This run uses the ASAP7 PDK with modified .lib files. The gates' delay, capacitance and power values were changed, so the results differ from those of the original ASAP7. The other PDK files (.lef, .gds, wire RC) are unchanged.

`config.mk`:
```
export PLATFORM = asap7
export DESIGN_NAME = fir_mac_core_flat
export DESIGN_NICKNAME = d
export VERILOG_FILES = /design/src/rtl/fir_mac_core_if.sv /design/src/rtl/fir_mac_core.sv /design/src/flat_wrapper.sv
export SDC_FILE = /design/constraint.sdc
export NUM_CORES = 1
export LEC_CHECK = 0
export BUFFER_PORTS_ARGS = -buffer_cell BUFx2_ASAP7_75t_R
export CAP_MARGIN = 20
export CORE_UTILIZATION = 60
export CORNER = TC
export DETAILED_ROUTE_END_ITERATION = 12
export PLACE_DENSITY = 0.84
export SYNTH_ARGS = -nofsm -noshare
export SYNTH_HDL_FRONTEND = slang
export SYNTH_SLANG_ARGS = --single-unit
export TC_NLDM_LIB_FILES = /design/modified/asap7sc7p5t_AO_RVT_TT_nldm_211120.lib /design/modified/asap7sc7p5t_INVBUF_RVT_TT_nldm_220122.lib /design/modified/asap7sc7p5t_OA_RVT_TT_nldm_211120.lib /design/modified/asap7sc7p5t_SIMPLE_RVT_TT_nldm_211120.lib /design/modified/asap7sc7p5t_SEQ_RVT_TT_nldm_220123.lib
```
`constraint.sdc`:
```
# times in ps, capacitances in fF
create_clock -name iCLK -period 1260 [get_ports iCLK]
set_input_delay 63 -clock iCLK [delete_from_list [all_inputs] [get_ports iCLK]]
set_output_delay 63 -clock iCLK [all_outputs]
set_load 1 [all_outputs]
```
`src/rtl/fir_mac_core_if.sv`:
```
// fir_mac_core_if -- bus bundle for the FIR multiply-accumulate core.
//
// Groups three groups of signals:
//   upstream FIFO read port : iEN, iEMPT, iRDAT (in), oRINC (out)
//   coefficient write port  : iCWE, iCADDR, iCDAT (in), oCBSY (out)
//   result port             : oDAT, oVLD (out)
//
// Handshake rules:
//   FIFO read: oRINC is a one-cycle pop pulse. iRDAT must hold the popped
//   word in the cycle after oRINC (read latency 1). iEMPT only matters while
//   the core is idle.
//   Coefficient write: the write happens on the rising edge where iCWE=1 and
//   oCBSY=0. A write while oCBSY=1 is dropped without any retry.
//   Result: oVLD is a one-cycle strobe. oDAT keeps its value until the next
//   strobe.
//
// Modports: master = the environment (FIFO, coefficient loader, sink);
//           slave  = the core.
interface fir_mac_core_if #(
  parameter int DW   = 8,
  parameter int CW   = 8,
  parameter int TAPS = 8,
  parameter int OW   = DW + CW + $clog2(TAPS)
);
  logic                     iEN;
  logic                     iEMPT;
  logic [DW-1:0]            iRDAT;
  logic                     oRINC;
  logic                     iCWE;
  logic [$clog2(TAPS)-1:0]  iCADDR;
  logic [CW-1:0]            iCDAT;
  logic                     oCBSY;
  logic [OW-1:0]            oDAT;
  logic                     oVLD;

  modport master (
    output iEN, iEMPT, iRDAT, iCWE, iCADDR, iCDAT,
    input  oRINC, oCBSY, oDAT, oVLD
  );

  modport slave (
    input  iEN, iEMPT, iRDAT, iCWE, iCADDR, iCDAT,
    output oRINC, oCBSY, oDAT, oVLD
  );
endinterface

```
`src/rtl/fir_mac_core.sv`:
```
// fir_mac_core -- serial TAPS-tap FIR filter that uses one multiplier.
//
// For each sample, the core fetches one word from an upstream FIFO and
// shifts it into the delay line. It then accumulates x[k]*h[k] over TAPS
// cycles and presents y[n] on oDAT with a one-cycle oVLD strobe. The
// arithmetic is exact: OW = DW+CW+log2(TAPS), so the sum cannot overflow.
//
// Ports:
//   iCLK    rising-edge clock
//   iRSTN   asynchronous active-low reset; clears all state including
//           the coefficients
//   bus     fir_mac_core_if.slave (FIFO read, coefficient write, result)
//   oState  current FSM state (0 IDLE, 1 READ, 2 LOAD, 3 MAC), for debug
module fir_mac_core #(
  parameter int DW   = 8,
  parameter int CW   = 8,
  parameter int TAPS = 8,
  parameter int OW   = DW + CW + $clog2(TAPS)
) (
  input  logic        iCLK,
  input  logic        iRSTN,
  fir_mac_core_if.slave bus,
  output logic [1:0]  oState
);

  localparam int KW = $clog2(TAPS);
  localparam int PW = DW + CW;

  typedef enum logic [1:0] {IDLE = 2'd0, READ = 2'd1, LOAD = 2'd2, MAC = 2'd3} state_t;

  state_t state, nextState;

  logic signed [DW-1:0] x [TAPS];
  logic signed [CW-1:0] h [TAPS];
  logic signed [OW-1:0] acc;
  logic signed [OW-1:0] dat;
  logic                 vld;
  logic [KW-1:0]        k;

  logic                 fetch;
  logic                 lastTap;
  logic signed [PW-1:0] xe, he, prod;
  logic signed [OW-1:0] prodExt;

  assign fetch   = bus.iEN && !bus.iEMPT;
  assign lastTap = (k == KW'(TAPS - 1));

  // State register
  always_ff @(posedge iCLK or negedge iRSTN) begin
    if (!iRSTN) state <= IDLE;
    else        state <= nextState;
  end

  // Next-state logic. A fetch from a quiet IDLE goes through READ, which
  // issues the pop. In the oVLD cycle, IDLE issues the pop itself and goes
  // straight to LOAD. This keeps back-to-back samples at TAPS+2 cycles
  // apart.
  always_comb begin
    nextState = state;
    case (state)
      IDLE: if (fetch) nextState = vld ? LOAD : READ;
      READ: nextState = LOAD;
      LOAD: nextState = MAC;
      MAC:  if (lastTap) nextState = IDLE;
      default: nextState = IDLE;
    endcase
  end

  // Output logic
  always_comb begin
    bus.oRINC = (state == READ) || (state == IDLE && fetch && vld);
    bus.oCBSY = (state != IDLE);
    bus.oVLD  = vld;
    bus.oDAT  = dat;
    oState    = state;
  end

  // Form the full-width signed product, then sign-extend it to the
  // accumulator width.
  always_comb begin
    xe      = {{CW{x[k][DW-1]}}, x[k]};
    he      = {{DW{h[k][CW-1]}}, h[k]};
    prod    = xe * he;
    prodExt = {{(OW-PW){prod[PW-1]}}, prod};
  end

  // Datapath: coefficient bank, delay line, accumulator, result register.
  always_ff @(posedge iCLK or negedge iRSTN) begin
    if (!iRSTN) begin
      for (int i = 0; i < TAPS; i++) begin
        x[i] <= '0;
        h[i] <= '0;
      end
      acc <= '0;
      dat <= '0;
      vld <= 1'b0;
      k   <= '0;
    end else begin
      vld <= 1'b0;
      if (state == IDLE && bus.iCWE) h[bus.iCADDR] <= bus.iCDAT;
      case (state)
        LOAD: begin
          x[0] <= bus.iRDAT;
          for (int i = 1; i < TAPS; i++) x[i] <= x[i-1];
          acc <= '0;
          k   <= '0;
        end
        MAC: begin
          acc <= acc + prodExt;
          k   <= k + KW'(1);
          if (lastTap) begin
            dat <= acc + prodExt;
            vld <= 1'b1;
          end
        end
        default: ;
      endcase
    end
  end

endmodule

```
`src/flat_wrapper.sv`:
```
// flat-port wrapper written by rule: the top's interface ports become plain ports
module fir_mac_core_flat 
#(
  parameter int DW   = 8,
  parameter int CW   = 8,
  parameter int TAPS = 8,
  parameter int OW   = DW + CW + $clog2(TAPS)
)
  (iCLK, iRSTN, oState, bus_iEN, bus_iEMPT, bus_iRDAT, bus_iCWE, bus_iCADDR, bus_iCDAT, bus_oRINC, bus_oCBSY, bus_oDAT, bus_oVLD);
  fir_mac_core_if #(.DW(DW), .CW(CW), .TAPS(TAPS), .OW(OW)) bus_i ();
  input  logic iCLK;
  input  logic iRSTN;
  output logic [1:0] oState;
  input wire logic [$bits(bus_i.iEN)-1:0] bus_iEN;
  input wire logic [$bits(bus_i.iEMPT)-1:0] bus_iEMPT;
  input wire logic [$bits(bus_i.iRDAT)-1:0] bus_iRDAT;
  input wire logic [$bits(bus_i.iCWE)-1:0] bus_iCWE;
  input wire logic [$bits(bus_i.iCADDR)-1:0] bus_iCADDR;
  input wire logic [$bits(bus_i.iCDAT)-1:0] bus_iCDAT;
  output wire logic [$bits(bus_i.oRINC)-1:0] bus_oRINC;
  output wire logic [$bits(bus_i.oCBSY)-1:0] bus_oCBSY;
  output wire logic [$bits(bus_i.oDAT)-1:0] bus_oDAT;
  output wire logic [$bits(bus_i.oVLD)-1:0] bus_oVLD;
  assign bus_i.iEN = bus_iEN;
  assign bus_i.iEMPT = bus_iEMPT;
  assign bus_i.iRDAT = bus_iRDAT;
  assign bus_i.iCWE = bus_iCWE;
  assign bus_i.iCADDR = bus_iCADDR;
  assign bus_i.iCDAT = bus_iCDAT;
  assign bus_oRINC = bus_i.oRINC;
  assign bus_oCBSY = bus_i.oCBSY;
  assign bus_oDAT = bus_i.oDAT;
  assign bus_oVLD = bus_i.oVLD;
  fir_mac_core #(.DW(DW), .CW(CW), .TAPS(TAPS), .OW(OW)) u_core (.iCLK(iCLK), .iRSTN(iRSTN), .bus(bus_i), .oState(oState));
endmodule
```
`asap7_excerpts/config.mk`:
```
# From asap7/config.mk (excerpt)
# The design's config.mk overrides what is set with ?=.
export DONT_USE_CELLS          = *x1p*_ASAP7* *xp*_ASAP7*
export DONT_USE_CELLS          += SDF* ICG*
export IO_PLACER_H             ?= M4
export IO_PLACER_V             ?= M5
export MIN_ROUTING_LAYER       ?= M2
export MIN_CLK_ROUTING_LAYER   ?= M4
export MAX_ROUTING_LAYER       ?= M7
```
`asap7_excerpts/tech.lef`:
```
# From asap7/lef/asap7_tech_1x_201209.lef (excerpt)
LAYER M1
  TYPE ROUTING ;
  DIRECTION VERTICAL ;
  PITCH 0.036 ;
  WIDTH 0.018 ;
END M1
LAYER M2
  TYPE ROUTING ;
  DIRECTION HORIZONTAL ;
  WIDTH 0.018 ;
  PITCH 0.045 0.036 ;
END M2
LAYER M3
  TYPE ROUTING ;
  DIRECTION VERTICAL ;
  PITCH 0.036 ;
  WIDTH 0.018 ;
END M3
LAYER M4
  TYPE ROUTING ;
  DIRECTION HORIZONTAL ;
  PITCH 0.048 ;
  WIDTH 0.024 ;
END M4
LAYER M5
  TYPE ROUTING ;
  DIRECTION VERTICAL ;
  PITCH 0.048 ;
  WIDTH 0.024 ;
END M5
LAYER M6
  TYPE ROUTING ;
  DIRECTION HORIZONTAL ;
  PITCH 0.064 ;
  WIDTH 0.032 ;
END M6
LAYER M7
  TYPE ROUTING ;
  DIRECTION VERTICAL ;
  PITCH 0.064 ;
  WIDTH 0.032 ;
  TYPE ROUTING ;
  DIRECTION VERTICAL ;
END M7
# From asap7/lef/asap7sc7p5t_28_R_1x_220121a.lef (excerpt)
SITE asap7sc7p5t
  CLASS CORE ;
  SIZE 0.054 BY 0.270 ;
END asap7sc7p5t
```
`asap7_excerpts/setRC.tcl`:
```
# From asap7/setRC.tcl (excerpt)
# Resistance in kohm and capacitance in fF, per um of wire. Final timing uses extracted values instead.
set_layer_rc -layer M2 -resistance 4.62311E-02 -capacitance 1.84542E-01
set_layer_rc -layer M3 -resistance 3.63251E-02 -capacitance 1.53955E-01
set_layer_rc -layer M4 -resistance 2.03083E-02 -capacitance 1.89434E-01
set_layer_rc -layer M5 -resistance 1.93005E-02 -capacitance 1.71593E-01
set_layer_rc -layer M6 -resistance 1.18619E-02 -capacitance 1.76146E-01
set_layer_rc -layer M7 -resistance 1.25311E-02 -capacitance 1.47030E-01
set_wire_rc -signal -resistance 3.23151E-02 -capacitance 1.73323E-01
set_wire_rc -clock -resistance 5.13971E-02 -capacitance 1.44549E-01
```
`asap7_excerpts/modified/cells.lib`:
```
/* Modified .lib (not the original ASAP7 values) */
/* Excerpt of the modified library that the flow read. Cells: for some kinds of gate, the type with
   the most total area after synthesis. It also covers part of the worst setup path after synthesis.
   Some of that path's arcs have their delay table, with only the index points near the path's slews
   and loads. Where several tables fit an arc's edges, the slowest sets its delay; tables that set
   no delay on this path are left out. Further tables are examples, with their first few index
   points only. Units and nominal conditions, the same in each file, are given once. Everything else
   is left out. */
/* /design/modified/asap7sc7p5t_AO_RVT_TT_nldm_211120.lib (modified) */
library (asap7sc7p5t_AO_RVT_TT_nldm_211120) {
  delay_model : table_lookup;
  capacitive_load_unit (1,ff);
  leakage_power_unit : "1pW";
  time_unit : "1ps";
  voltage_unit : "1V";
  nom_voltage : 0.7;
  lu_table_template (delay_template_7x7_x1) {
    variable_1 : input_net_transition;
    variable_2 : total_output_net_capacitance;
  }
  cell (AO21x1_ASAP7_75t_R) {
    area : 0.08748;
    leakage_power () {
      value : 263.293;
    }
    pin (Y) {
      direction : output;
      function : "(A1 * A2) + (B)";
    }
    pin (A1) {
      direction : input;
      capacitance : 0.511543;
      rise_capacitance : 0.511543;
      fall_capacitance : 0.503681;
    }
    pin (A2) {
      direction : input;
      capacitance : 0.524418;
      rise_capacitance : 0.524418;
      fall_capacitance : 0.524041;
    }
    pin (B) {
      direction : input;
      capacitance : 0.525078;
      rise_capacitance : 0.519349;
      fall_capacitance : 0.525078;
    }
  }
  cell (AO32x1_ASAP7_75t_R) {
    area : 0.11664;
    pin (Y) {
      direction : output;
      function : "(A1 * A2 * A3) + (B1 * B2)";
      timing () {
        related_pin : "A2";
        timing_sense : positive_unate;
        timing_type : combinational;
        when : "(A1 * A3 * B1 * !B2)";
        cell_rise (delay_template_7x7_x1) {
          index_1 ("5, 10, 20");
          index_2 ("0.72, 1.44");
          values ( \
            "18.473, 21.5543", \
            "19.5008, 22.5847", \
            "21.4653, 24.5455" \
          );
        }
      }
    }
    pin (A1) {
      direction : input;
      capacitance : 0.462207;
      rise_capacitance : 0.45863;
      fall_capacitance : 0.462207;
    }
    pin (A2) {
      direction : input;
      capacitance : 0.383522;
      rise_capacitance : 0.383522;
      fall_capacitance : 0.380127;
    }
    pin (A3) {
      direction : input;
      capacitance : 0.428101;
      rise_capacitance : 0.428101;
      fall_capacitance : 0.424167;
    }
    pin (B1) {
      direction : input;
      capacitance : 0.407607;
      rise_capacitance : 0.407607;
      fall_capacitance : 0.407594;
    }
    pin (B2) {
      direction : input;
      capacitance : 0.369042;
      rise_capacitance : 0.369042;
      fall_capacitance : 0.363836;
    }
  }
}
/* /design/modified/asap7sc7p5t_INVBUF_RVT_TT_nldm_220122.lib (modified) */
library (asap7sc7p5t_INVBUF_RVT_TT_nldm_211120) {
  lu_table_template (delay_template_7x7_x1) {
    variable_1 : input_net_transition;
    variable_2 : total_output_net_capacitance;
  }
  cell (BUFx2_ASAP7_75t_R) {
    area : 0.0729;
    leakage_power () {
      value : 173.261;
    }
    pin (Y) {
      direction : output;
      function : "A";
      timing () {
        related_pin : "A";
        timing_sense : positive_unate;
        timing_type : combinational;
        cell_fall (delay_template_7x7_x1) {
          index_1 ("10, 20, 40");
          index_2 ("2.88, 5.76, 11.52");
          values ( \
            "33.4436, 41.0229, 54.9602", \
            "38.6195, 46.1023, 60.1865", \
            "48.1271, 55.7362, 69.7297" \
          );
        }
      }
    }
    pin (A) {
      direction : input;
      capacitance : 0.560993;
      rise_capacitance : 0.560993;
      fall_capacitance : 0.560941;
    }
  }
  cell (INVx1_ASAP7_75t_R) {
    area : 0.04374;
    leakage_power () {
      value : 123.804;
    }
    pin (Y) {
      direction : output;
      function : "!A";
      timing () {
        related_pin : "A";
        timing_sense : negative_unate;
        timing_type : combinational;
        cell_rise (delay_template_7x7_x1) {
          index_1 ("5, 10");
          index_2 ("0.72, 1.44");
          values ( \
            "6.56179, 9.34919", \
            "8.26439, 11.0351" \
          );
        }
      }
    }
    pin (A) {
      direction : input;
      capacitance : 0.483544;
      rise_capacitance : 0.483544;
      fall_capacitance : 0.483325;
    }
  }
}
/* /design/modified/asap7sc7p5t_OA_RVT_TT_nldm_211120.lib (modified) */
library (asap7sc7p5t_OA_RVT_TT_nldm_211120) {
  lu_table_template (delay_template_7x7_x1) {
    variable_1 : input_net_transition;
    variable_2 : total_output_net_capacitance;
  }
  cell (OA21x2_ASAP7_75t_R) {
    area : 0.10206;
    leakage_power () {
      value : 421.438;
    }
    pin (Y) {
      direction : output;
      function : "(A1 * B) + (A2 * B)";
    }
    pin (A1) {
      direction : input;
      capacitance : 0.63234;
      rise_capacitance : 0.623745;
      fall_capacitance : 0.63234;
    }
    pin (A2) {
      direction : input;
      capacitance : 0.666776;
      rise_capacitance : 0.665673;
      fall_capacitance : 0.666776;
    }
    pin (B) {
      direction : input;
      capacitance : 0.652826;
      rise_capacitance : 0.652826;
      fall_capacitance : 0.644227;
    }
  }
  cell (OAI21x1_ASAP7_75t_R) {
    area : 0.11664;
    pin (Y) {
      direction : output;
      function : "(!A1 * !A2) + (!B)";
      timing () {
        related_pin : "A2";
        timing_sense : negative_unate;
        timing_type : combinational;
        cell_rise (delay_template_7x7_x1) {
          index_1 ("10, 20, 40");
          index_2 ("1.44, 2.88");
          values ( \
            "16.2791, 22.6052", \
            "19.2737, 25.5988", \
            "23.9813, 31.2573" \
          );
        }
      }
    }
    pin (A1) {
      direction : input;
      capacitance : 1.26814;
      rise_capacitance : 1.26814;
      fall_capacitance : 1.25064;
    }
    pin (A2) {
      direction : input;
      capacitance : 1.08585;
      rise_capacitance : 1.08585;
      fall_capacitance : 1.08576;
    }
    pin (B) {
      direction : input;
      capacitance : 1.42579;
      rise_capacitance : 1.42335;
      fall_capacitance : 1.42579;
    }
  }
}
/* /design/modified/asap7sc7p5t_SIMPLE_RVT_TT_nldm_211120.lib (modified) */
library (asap7sc7p5t_SIMPLE_RVT_TT_nldm_211120) {
  lu_table_template (delay_template_7x7_x1) {
    variable_1 : input_net_transition;
    variable_2 : total_output_net_capacitance;
  }
  power_lut_template (power_template_7x7_x1) {
    variable_1 : input_transition_time;
    variable_2 : total_output_net_capacitance;
  }
  cell (AND2x2_ASAP7_75t_R) {
    area : 0.08748;
    leakage_power () {
      value : 206.705;
    }
    pin (Y) {
      direction : output;
      function : "(A * B)";
      timing () {
        related_pin : "A";
        timing_sense : positive_unate;
        timing_type : combinational;
        cell_rise (delay_template_7x7_x1) {
          index_1 ("5, 10");
          index_2 ("1.44, 2.88, 5.76");
          values ( \
            "22.7611, 26.9582, 34.2503", \
            "24.1799, 28.3643, 35.6845" \
          );
        }
      }
    }
    pin (A) {
      direction : input;
      capacitance : 0.41566;
      rise_capacitance : 0.41566;
      fall_capacitance : 0.404289;
    }
    pin (B) {
      direction : input;
      capacitance : 0.452637;
      rise_capacitance : 0.452381;
      fall_capacitance : 0.452637;
    }
  }
  cell (FAx1_ASAP7_75t_R) {
    area : 0.20412;
    leakage_power () {
      value : 424.378;
    }
    pin (CON) {
      direction : output;
      function : "(!A * !B) + (!A * !CI) + (!B * !CI)";
      timing () {
        related_pin : "CI";
        timing_sense : negative_unate;
        timing_type : combinational;
        when : "(!A * B)";
        cell_rise (delay_template_7x7_x1) {
          index_1 ("20, 40");
          index_2 ("1.44, 2.88");
          values ( \
            "30.7218, 42.8216", \
            "37.7189, 49.8245" \
          );
        }
      }
      internal_power () {
        related_pin : "CI";
        when : "(!A * B)";
        rise_power (power_template_7x7_x1) {
          index_1 ("5, 10");
          index_2 ("0.72, 1.44");
          values ( \
            "0.292816, 0.293953", \
            "0.290745, 0.291746" \
          );
        }
      }
    }
    pin (SN) {
      direction : output;
      function : "(A * B * !CI) + (A * !B * CI) + (!A * B * CI) + (!A * !B * !CI)";
    }
    pin (A) {
      direction : input;
      capacitance : 1.91831;
      rise_capacitance : 1.91445;
      fall_capacitance : 1.91831;
    }
    pin (B) {
      direction : input;
      capacitance : 2.09655;
      rise_capacitance : 2.09565;
      fall_capacitance : 2.09655;
    }
    pin (CI) {
      direction : input;
      capacitance : 1.56918;
      rise_capacitance : 1.56692;
      fall_capacitance : 1.56918;
    }
  }
  cell (NAND2x1_ASAP7_75t_R) {
    area : 0.08748;
    leakage_power () {
      value : 203.455;
    }
    pin (Y) {
      direction : output;
      function : "(!A) + (!B)";
      timing () {
        related_pin : "B";
        timing_sense : negative_unate;
        timing_type : combinational;
        cell_rise (delay_template_7x7_x1) {
          index_1 ("20, 40, 80, 160");
          index_2 ("0.72, 1.44, 2.88, 5.76");
          values ( \
            "14.1069, 17.7867, 24.0106, 36.1994", \
            "18.8425, 23.863, 31.6794, 44.3252", \
            "25.6019, 32.5383, 43.1272, 59.2355", \
            "35.506, 44.8289, 59.3837, 81.7466" \
          );
        }
      }
      internal_power () {
        related_pin : "B";
        rise_power (power_template_7x7_x1) {
          index_1 ("5, 10, 20");
          index_2 ("0.72, 1.44, 2.88");
          values ( \
            "0.217162, 0.225801, 0.232798", \
            "0.208619, 0.215387, 0.223216", \
            "0.200168, 0.205317, 0.213118" \
          );
        }
      }
    }
    pin (A) {
      direction : input;
      capacitance : 1.0595;
      rise_capacitance : 1.0595;
      fall_capacitance : 1.02075;
    }
    pin (B) {
      direction : input;
      capacitance : 1.05965;
      rise_capacitance : 1.05806;
      fall_capacitance : 1.05965;
    }
  }
  cell (NOR2x1_ASAP7_75t_R) {
    area : 0.08748;
    leakage_power () {
      value : 207.619;
    }
    pin (Y) {
      direction : output;
      function : "(!A * !B)";
      timing () {
        related_pin : "B";
        timing_sense : negative_unate;
        timing_type : combinational;
        cell_fall (delay_template_7x7_x1) {
          index_1 ("5, 10, 20");
          index_2 ("1.44, 2.88, 5.76");
          values ( \
            "12.02, 17.7941, 29.1329", \
            "13.9655, 19.8982, 31.1922", \
            "17.9493, 24.0391, 35.4518" \
          );
        }
      }
    }
    pin (A) {
      direction : input;
      capacitance : 1.13154;
      rise_capacitance : 1.08903;
      fall_capacitance : 1.13154;
    }
    pin (B) {
      direction : input;
      capacitance : 1.14941;
      rise_capacitance : 1.14941;
      fall_capacitance : 1.14662;
    }
  }
  cell (OR3x1_ASAP7_75t_R) {
    area : 0.08748;
    leakage_power () {
      value : 207.452;
    }
    pin (Y) {
      direction : output;
      function : "(A) + (B) + (C)";
      timing () {
        related_pin : "C";
        timing_sense : positive_unate;
        timing_type : combinational;
        cell_fall (delay_template_7x7_x1) {
          index_1 ("10, 20");
          index_2 ("0.72, 1.44");
          values ( \
            "38.3777, 43.1255", \
            "41.1345, 45.8757" \
          );
        }
      }
    }
    pin (A) {
      direction : input;
      capacitance : 0.692066;
      rise_capacitance : 0.692066;
      fall_capacitance : 0.689612;
    }
    pin (B) {
      direction : input;
      capacitance : 0.647083;
      rise_capacitance : 0.633839;
      fall_capacitance : 0.647083;
    }
    pin (C) {
      direction : input;
      capacitance : 0.647417;
      rise_capacitance : 0.632938;
      fall_capacitance : 0.647417;
    }
  }
  cell (TIEHIx1_ASAP7_75t_R) {
    area : 0.04374;
    leakage_power () {
      value : 1.99918;
    }
    pin (H) {
      direction : output;
      function : "1";
    }
  }
  cell (XNOR2x2_ASAP7_75t_R) {
    area : 0.16038;
    leakage_power () {
      value : 560.593;
    }
    pin (Y) {
      direction : output;
      function : "(A * B) + (!A * !B)";
      timing () {
        related_pin : "A";
        timing_sense : positive_unate;
        timing_type : combinational;
        when : "B";
        cell_rise (delay_template_7x7_x1) {
          index_1 ("5, 10");
          index_2 ("1.44, 2.88, 5.76");
          values ( \
            "21.0035, 24.5481, 30.6354", \
            "22.1109, 25.655, 31.7435" \
          );
        }
      }
    }
    pin (A) {
      direction : input;
      capacitance : 0.87539;
      rise_capacitance : 0.871554;
      fall_capacitance : 0.87539;
    }
    pin (B) {
      direction : input;
      capacitance : 0.846313;
      rise_capacitance : 0.846313;
      fall_capacitance : 0.752193;
    }
  }
}
/* /design/modified/asap7sc7p5t_SEQ_RVT_TT_nldm_220123.lib (modified) */
library (asap7sc7p5t_SEQ_RVT_TT_nldm_220123) {
  lu_table_template (delay_template_7x7) {
    variable_1 : input_net_transition;
    variable_2 : total_output_net_capacitance;
  }
  power_lut_template (passive_power_template_7x1) {
    variable_1 : input_transition_time;
  }
  cell (DFFASRHQNx1_ASAP7_75t_R) {
    area : 0.37908;
    leakage_power () {
      value : 597.309;
    }
    pin (QN) {
      direction : output;
      function : "IQN";
      timing () {
        related_pin : "CLK";
        timing_sense : non_unate;
        timing_type : rising_edge;
        cell_fall (delay_template_7x7) {
          index_1 ("5, 10");
          index_2 ("2.88, 5.76, 11.52");
          values ( \
            "63.1831, 75.8066, 96.1244", \
            "64.8087, 77.432, 97.7544" \
          );
        }
      }
    }
    pin (CLK) {
      direction : input;
      capacitance : 0.490673;
      rise_capacitance : 0.490673;
      fall_capacitance : 0.488762;
      internal_power () {
        when : "(!D * !RESETN * !SETN * !QN)";
        rise_power (passive_power_template_7x1) {
          index_1 ("5, 10, 20");
          values ( \
            "0.363139, 0.359187, 0.35255" \
          );
        }
      }
    }
    pin (D) {
      direction : input;
      capacitance : 0.59538;
      rise_capacitance : 0.59538;
      fall_capacitance : 0.59228;
    }
    pin (RESETN) {
      direction : input;
      capacitance : 0.784177;
      rise_capacitance : 0.784177;
      fall_capacitance : 0.781563;
    }
    pin (SETN) {
      direction : input;
      capacitance : 1.14422;
      rise_capacitance : 1.14187;
      fall_capacitance : 1.14422;
    }
    ff (IQN,IQNN) {
      clear : "!SETN";
      clocked_on : "CLK";
      next_state : "!D";
      preset : "!RESETN";
    }
  }
}
```
# results with the modified .lib
# Word-level counts from Yosys, hierarchy flattened
# Cells that the tools add are included.
dict set report word_totals {
  ff_bits 172
  input_bits 24
  output_inout_bits 24
  wordCells 64
}
dict set report classes {
  n_addsub 2
  mul 1
  n_lt_le_gt_ge 3
  eq_ne 6
  muxes 17
  bitwise_logic 2
  reduce_logical 12
}
# operator n
set ops {}
lappend ops {{64-bit bitwise mux} 1}
lappend ops {{8-bit binary-select mux with 3-bit select} 2}
lappend ops {{8-bit two-way mux} 5}
lappend ops {{19-bit one-hot mux with 2 select lines} 1}
lappend ops {{8-bit demux with 3-bit select} 1}
lappend ops {{19-bit by 16-bit adder with 19-bit output} 1}
lappend ops {{8-bit by 8-bit multiplier with 16-bit output} 1}
lappend ops {{4-bit greater-or-equal comparator (second input constant)} 2}
lappend ops {{3-bit NOT with 4-bit output} 2}
lappend ops {{2-bit one-hot mux with 4 select lines} 1}
lappend ops {{2-bit two-way mux} 3}
lappend ops {{3-bit one-hot mux with 2 select lines} 1}
lappend ops {{1-bit logical AND} 5}
lappend ops {{2-bit equality test (second input constant)} 2}
lappend ops {{4-bit by 1-bit < comparator with 1-bit output (second input constant)} 1}
lappend ops {{2-bit by 1-bit inequality test with 1-bit output (second input constant)} 2}
lappend ops {{2-bit AND reduction} 2}
lappend ops {{2-bit nonzero test} 2}
lappend ops {{3-bit by 1-bit adder with 3-bit output (second input constant)} 1}
lappend ops {{3-bit equality test (second input constant)} 1}
lappend ops {{2-bit by 1-bit equality test with 1-bit output (second input constant)} 1}
lappend ops {{2-bit zero test} 1}
lappend ops {{1-bit two-way mux} 2}
lappend ops {{1-bit zero test} 1}
lappend ops {{1-bit logical OR} 1}

# Longest topological paths before layout
dict set report depth {
  depth_word 7
  mapped_depth 30
  mapped_depth_nobuf 24
}

# Worst setup path before layout
# Ideal clock, no wire load.
dict set report synth_path {
  path_type {register to register}
  startpoint {register u_core.k[0]}
  endpoint {register u_core.acc[18]}
  setup_time_ps 17.6
  t_arrival_ps 1126.9
  required_time_ps 1242.4
  path_slack_ps 115.5
  stages_incl_launch_ff 29
  n_path_buf 6
  period_less_slack_ps 1144.5
  cell_sequence {DFFASRHQNx1 BUFx3 BUFx3 BUFx3 BUFx2 OA211x2 OR3x1 OA21x2 BUFx2 NAND2x1 FAx1 FAx1 XOR2x2 FAx1 OR3x1 INVx1 OR2x2 NOR2x1 FAx1 FAx1 OA211x2 AO221x1 MAJx2 AO32x1 OAI21x1 AO211x2 AO211x2 AO32x1 BUFx6f}
}
dict set report synth_between {
  elab_chain_len 7
  word_cells_on_any_way 10
  classes_between {add/sub (1); mul (1); mux (7); bitwise (1)}
}
# element line
set synth_rtl {}
lappend synth_rtl {{start, declared} fir_mac_core.sv:38} ;# logic [KW-1:0] k;
lappend synth_rtl {{start signal, assigned} fir_mac_core.sv:110} ;# k <= k + KW'(1);
lappend synth_rtl {{3-bit NOT with 4-bit output (not written as such) (*)} {fir_mac_core.sv:81, fir_mac_core.sv:82}}
lappend synth_rtl {{8-bit binary-select mux with 3-bit select (on tied branches)} {fir_mac_core.sv:81, fir_mac_core.sv:82}}
lappend synth_rtl {{8-bit two-way mux (on tied branches) (2 in series)} {fir_mac_core.sv:81, fir_mac_core.sv:82}}
lappend synth_rtl {{8-bit by 8-bit multiplier with 16-bit output (*)} fir_mac_core.sv:83} ;# prod = xe * he;
lappend synth_rtl {{19-bit by 16-bit adder with 19-bit output (*)} fir_mac_core.sv:109} ;# acc <= acc + prodExt;
lappend synth_rtl {{19-bit one-hot mux with 2 select lines (*)} fir_mac_core.sv:101} ;# case (state)
lappend synth_rtl {{end signal, assigned} fir_mac_core.sv:109}
lappend synth_rtl {{end, declared} fir_mac_core.sv:35} ;# logic signed [OW-1:0] acc;
# Every way passes the cells marked *; elsewhere a longest branch is shown, timed or not. The select of a mux whose other input is x is not followed.
# A chain may end at the register's enable or synchronous reset.

# Worst setup path after layout
dict set report layout_path {
  startpoint {register u_core.k[1]}
  endpoint {register u_core.acc[16]}
}
# Same word-level chain as after synthesis.

# Use of the excerpt's cells after synthesis
# cell_type n area_um2
set synth_cells_by_type {}
lappend synth_cells_by_type {DFFASRHQNx1 172 65.202}
lappend synth_cells_by_type {FAx1 68 13.880}
lappend synth_cells_by_type {NAND2x1 152 13.297}
lappend synth_cells_by_type {INVx1 197 8.617}
lappend synth_cells_by_type {AO21x1 96 8.398}
lappend synth_cells_by_type {OA21x2 80 8.165}
lappend synth_cells_by_type {NOR2x1 91 7.961}
lappend synth_cells_by_type {XNOR2x2 42 6.736}
lappend synth_cells_by_type {AND2x2 62 5.424}
lappend synth_cells_by_type {BUFx2 58 4.228}
lappend synth_cells_by_type {OR3x1 46 4.024}
lappend synth_cells_by_type {OAI21x1 13 1.516}
lappend synth_cells_by_type {AO32x1 3 0.350}
lappend synth_cells_by_type {TIEHIx1 1 0.044}
lappend synth_cells_by_type {{other types (24)} 232 28.387}
lappend synth_cells_by_type {{all cells} 1313 176.228}

# Cell delays on the worst setup path before layout
# Ideal clock, no wire load.
dict set report synth_launch {
  path_type {register to register}
  launch_clock_arrival_ps 0.0
}
# cell_type arc edge_in_out input_slew_ps fanout output_load_fF arc_delay_ps
set synth_path_arcs {}
lappend synth_path_arcs {DFFASRHQNx1 {CLK to QN} {rise to fall} 0.0 4 3.07 62.4}
lappend synth_path_arcs {BUFx3 {A to Y} {fall to fall} 37.0 10 5.96 48.5}
lappend synth_path_arcs {BUFx3 {A to Y} {fall to fall} 26.7 10 5.58 43.1}
lappend synth_path_arcs {BUFx3 {A to Y} {fall to fall} 25.1 10 8.30 46.8}
lappend synth_path_arcs {BUFx2 {A to Y} {fall to fall} 33.4 10 5.30 51.4}
lappend synth_path_arcs {OA211x2 {A1 to Y} {fall to fall} 32.5 1 0.65 40.5}
lappend synth_path_arcs {OR3x1 {C to Y} {fall to fall} 14.4 1 0.64 39.1}
lappend synth_path_arcs {OA21x2 {B to Y} {fall to fall} 16.1 1 0.56 21.4}
lappend synth_path_arcs {BUFx2 {A to Y} {fall to fall} 10.1 8 7.35 44.9}
lappend synth_path_arcs {NAND2x1 {B to Y} {fall to rise} 41.5 1 1.57 24.9}
lappend synth_path_arcs {FAx1 {CI to SN} {rise to rise} 27.2 1 1.57 59.6}
lappend synth_path_arcs {FAx1 {CI to SN} {rise to fall} 62.1 2 1.96 82.2}
lappend synth_path_arcs {{(+6 left out)} n/a n/a n/a n/a n/a n/a}
lappend synth_path_arcs {NOR2x1 {B to Y} {rise to fall} 18.1 1 1.57 17.8}
lappend synth_path_arcs {FAx1 {CI to CON} {fall to rise} 32.4 2 2.05 40.2}
lappend synth_path_arcs {FAx1 {CI to CON} {rise to fall} 61.1 4 3.00 47.8}
lappend synth_path_arcs {OA211x2 {A1 to Y} {fall to fall} 61.2 1 0.44 46.8}
lappend synth_path_arcs {AO221x1 {C to Y} {fall to fall} 13.6 4 2.99 34.0}
lappend synth_path_arcs {MAJx2 {C to Y} {fall to fall} 22.1 1 0.41 31.4}
lappend synth_path_arcs {AO32x1 {B1 to Y} {fall to fall} 9.5 2 2.23 29.5}
lappend synth_path_arcs {OAI21x1 {A2 to Y} {fall to rise} 17.8 3 1.98 21.0}
lappend synth_path_arcs {AO211x2 {A1 to Y} {rise to rise} 29.9 1 0.82 27.1}
lappend synth_path_arcs {AO211x2 {A1 to Y} {rise to rise} 8.8 2 1.33 22.9}
lappend synth_path_arcs {AO32x1 {A2 to Y} {rise to rise} 10.5 1 1.26 21.9}
lappend synth_path_arcs {BUFx6f {A to Y} {rise to rise} 15.7 1 0.60 23.6}
dict set report synth_capture {
  t_arrival_ps 1126.9
  required_time_ps 1242.4
  path_slack_ps 115.5
}

# results with the modified .lib
==> insert_results.sql <==
INSERT INTO impl_metrics (metric_group, metric, value, unit) VALUES
('place', 'dpl_cell_area', '185.0', 'um2'),
('sta', 'final.period_utilization', '88.41', '%'),
('route', 'dr.pass1.iters', '4', ''),
('setup_path', 'timing.reg2reg.worst_path_depth', '23', ''),
('place', 'detailed_place_hpwl', '2305', 'um'),
('yosys', 'synth_compound_area_share', '19.05', '%'),
('floorplan', 'io-pin-count', '48', ''),
('min_path', 'worstHoldPathType', 'input port to flop', ''),
('yosys', 'synth_adder_area_share', '8.919', '%'),
('route', 'vias_after_detailed_routing', '11870', ''),
('clock_tree', 'cts.htree.levels', '4', ''),
('setup_path', 'critical_path.startpoint_type', 'flop', ''),
('setup_path', 'reg2reg_to', 'u_core.acc[16]', ''),
('route', 'routed_via_density', '7.108', ''),
('clock_tree', 'clock_path_buffers', '2', ''),
('global_route', 'global_route.usage.total', '11.33', '%'),
('clock_tree', 'insertion_delay', '141', 'ps'),
('flow_run', 'max-cap-violations', '0', ''),
('route', 'detail_routed_net_length_per_standard_cell', '1.963', 'um'),
('min_path', 'hp-start', 'bus_iEN', ''),
('layout', 'final_area', '195.4', 'um2'),
('yosys', 'synth.yosys.warnings', '1', ''),
('floorplan', 'core_region_area', '290.3', 'um2'),
('yosys', 'synth_cells', '1313', ''),
('setup_path', 'arrival', '1239', 'ps'),
('floorplan', 'placement_rows', '63', ''),
('yosys', 'synth-xor-area-share', '5.758', '%'),
('setup_path', 'critical_path.slowest_cell', 'DFFASRHQNx1', ''),
('global_route', 'remaining_global_route_overflow', '0', ''),
('clock_tree', 'tritoncts.num_buffers', '17', ''),
('setup_path', 'timing.critical_path.depth', '23', ''),
('min_path', 'holdPathStages', '6', ''),
('min_path', 'worst_hold_path.endpoint', 'u_core.oState[1]', ''),
('place', 'buffer_ports.inserted', '47', ''),
('sta', 'totalNegativeSetupSlack', '0', 'ps'),
('floorplan', 'fp.dieW', '19.14', 'um'),
('yosys', 'ys_ff_latch', '172', ''),
('clock_tree', 'cts_num_sinks', '172', ''),
('floorplan', 'initial_utilization', '60.71', '%'),
('clock_tree', 'postCtsSetupBuffers', '0', ''),
('layout', 'layout.cells.most_common', 'INVx1', ''),
('yosys', 'postSynthAreaPerCell', '0.1342', 'um2'),
('status', 'status', 'finished clean', ''),
('setup_path', 'critPathBufInv', '2', ''),
('route', 'drt-total-wl', '3278', 'um'),
('route', 'drc', '0', ''),
('yosys', 'yosys.area_share.simple', '20.25', '%'),
('sta', 'tightest_slew', '221.1', 'ps'),
('setup_path', 'regToRegStartpoint', 'u_core.k[1]', ''),
('clock_tree', 'clock_tree_from_tritoncts', 'built', ''),
('layout', 'finish.net_count', '1624', ''),
('global_route', 'via_count_of_the_first_global_routing_pass', '10885', ''),
('layout', 'drive_above_1_share', '29.15', '%'),
('setup_path', 'path_cells', 'BUFx6f -> OA211x2 -> OR3x1 -> OA21x2 -> NAND2x1 -> FAx1 -> FAx1 -> XOR2x2 -> FAx1 -> OR3x1 -> INVx1 -> OR2x2 -> NOR2x1 -> FAx1 -> FAx1 -> OA211x2 -> AO221x1 -> MAJx2 -> AO32x1 -> OAI21x1 -> AND2x2 -> XNOR2x2 -> AO22x1', ''),
('sta', 'clock.fmax', '897.7', 'MHz'),
('setup_path', 'worst_path_largest_cell_delay', '101', 'ps'),
('setup_path', 'crit_required', '1385', 'ps'),
('yosys', 'synth.yosys.seq_area_share', '37.00', '%'),
('sta', 'timing.final.setup_violations', '0', ''),
('layout', 'final_cell_mix', '199 x INVx1, 172 x DFFASRHQNx1, 172 x TIEHIx1', ''),
('floorplan', 'die-height', '19.14', 'um'),
('setup_path', 'timing.critical_path.fanout_max', '45', ''),
('route', 'dr.first_iter.drc_count', '354', ''),
('floorplan', 'design.die.area', '366.3', 'um2'),
('global_route', 'grt_pass1_wl', '5389', 'um'),
('sta', 'hold_viol_final', '0', ''),
('setup_path', 'cpLargestDelayFamily', 'adder cells', ''),
('route', 'drt.antenna.violating_nets', '0', ''),
('setup_path', 'path_class', 'flop to flop', ''),
('sta', 'post-route-min-period', '1114', 'ps'),
('yosys', 'ys_types', '38', '');
[cell families after synthesis]
| kind of cell | Yosys count |
|---|---|
| other | 1 |
| adders and majority gates | 82 |
| AOI/OAI and AO/OA | 307 |
| buffers and inverters | 282 |
| and+or+nand+nor | 406 |
| DFF | 172 |
| xor gates and xnor gates | 63 |
[synth_stat cells, drive strengths merged]
cell type	count	area share (%)
AND2	62	3.1
AND3	29	1.4
AND4	4	0.23
AND5	1	0.066
AO21	96	4.8
AO211	5	0.66
AO22	8	0.60
AO221	4	0.33
AO31	3	0.40
AO32	3	0.20
AOI21	16	1.1
AOI211	2	0.20
AOI22	5	0.41
BUF	84	4.1
DFFASRHQN	172	37
FA	68	7.9
INV	198	4.9
MAJ	14	1.0
NAND2	152	7.5
NAND3	1	0.091
NOR2	91	4.5
OA21	80	4.6
OA211	62	4.1
OA22	2	0.17
OAI21	13	0.86
OAI22	8	0.66
OR2	19	0.94
OR3	46	2.3
OR4	1	0.058
TIEHI	1	0.025
XNOR2	45	4.1
XOR2	18	1.6
[sequential cells by signal (all words and copies together) (netlist names)]
name / count
u_core.acc: 19
u_core.bus.oDAT: 19
u_core.bus.oVLD: 1
u_core.h: 64
u_core.k: 3
u_core.oState: 2
u_core.x: 64
[layout make-up]
| cell class | count | area [um2] |
|---|---|---|
| Sequential cell | 172 | 65.20 |
| Timing Repair Buffer | 113 | 8.748 |
| Inverter | 198 | 8.690 |
| Multi-Input combinational cell | 858 | 95.12 |
| Fill cell | 1487 | 94.90 |
| Tie cell | 172 | 7.523 |
| Tap cell | 126 | 3.674 |
| Clock buffer | 21 | 4.651 |
| Clock inverter | 10 | 1.750 |
[stage by stage]
stage | hold WS [ps] | setup WS (ps) | std cells | utilization [%]
after floorplan | 43.11 | 115.5 | 1484 | -
after global placement | 55.35 | 177.2 | 1586 | 63.73
after detailed placement | 55.75 | 163.3 | 1586 | 63.73
after CTS | 5.509 | 155.6 | 1669 | 67.28
after global routing | 10.02 | 107.2 | 1670 | 67.30
final | 15.58 | 146.0 | 1670 | 67.30
[worst register-to-register path, stage by stage, from the launching register on]
cell and delay (ps):
DFFASRHQNx1 101, BUFx6f 84, OA211x2 84, OR3x1 41, OA21x2 38, NAND2x1 29
FAx1 67, FAx1 84, XOR2x2 44, FAx1 65, OR3x1 49, INVx1 17
OR2x2 36, NOR2x1 18, FAx1 41, FAx1 50, OA211x2 48, AO221x1 35
MAJx2 33, AO32x1 31, OAI21x1 25, AND2x2 30, XNOR2x2 34, AO22x1 21
[worst max-delay path by stage]
stage | end | slack (ps) | from
after floorplan | u_core.acc[18] | 116 | u_core.k[0]
after global placement | u_core.acc[18] | 177 | u_core.k[1]
after detailed placement | u_core.acc[18] | 163 | u_core.k[1]
after CTS | u_core.acc[18] | 156 | u_core.k[1]
after global routing | u_core.acc[16] | 107 | u_core.k[1]
final | u_core.acc[16] | 146 | u_core.k[1]
[per-layer routing]
layer	track usage, %	vias to the layer above	routed length, um
M1	-	4313	-
M2	26.37	6710	1131
M3	24.38	790	1743
M4	2.411	55	340
M5	2.118	2	62
M6	0	0	0
M7	0	-	0
[timing repair]
item,4_1_cts,5_1_grt
hold endpoints to repair,172,1
hold buffers,52,1
setup endpoints to repair,0,0
Power is left out: the tool's default activity adds up to more than one toggle a clock period on the data nets, which glitch-free logic cannot reach.
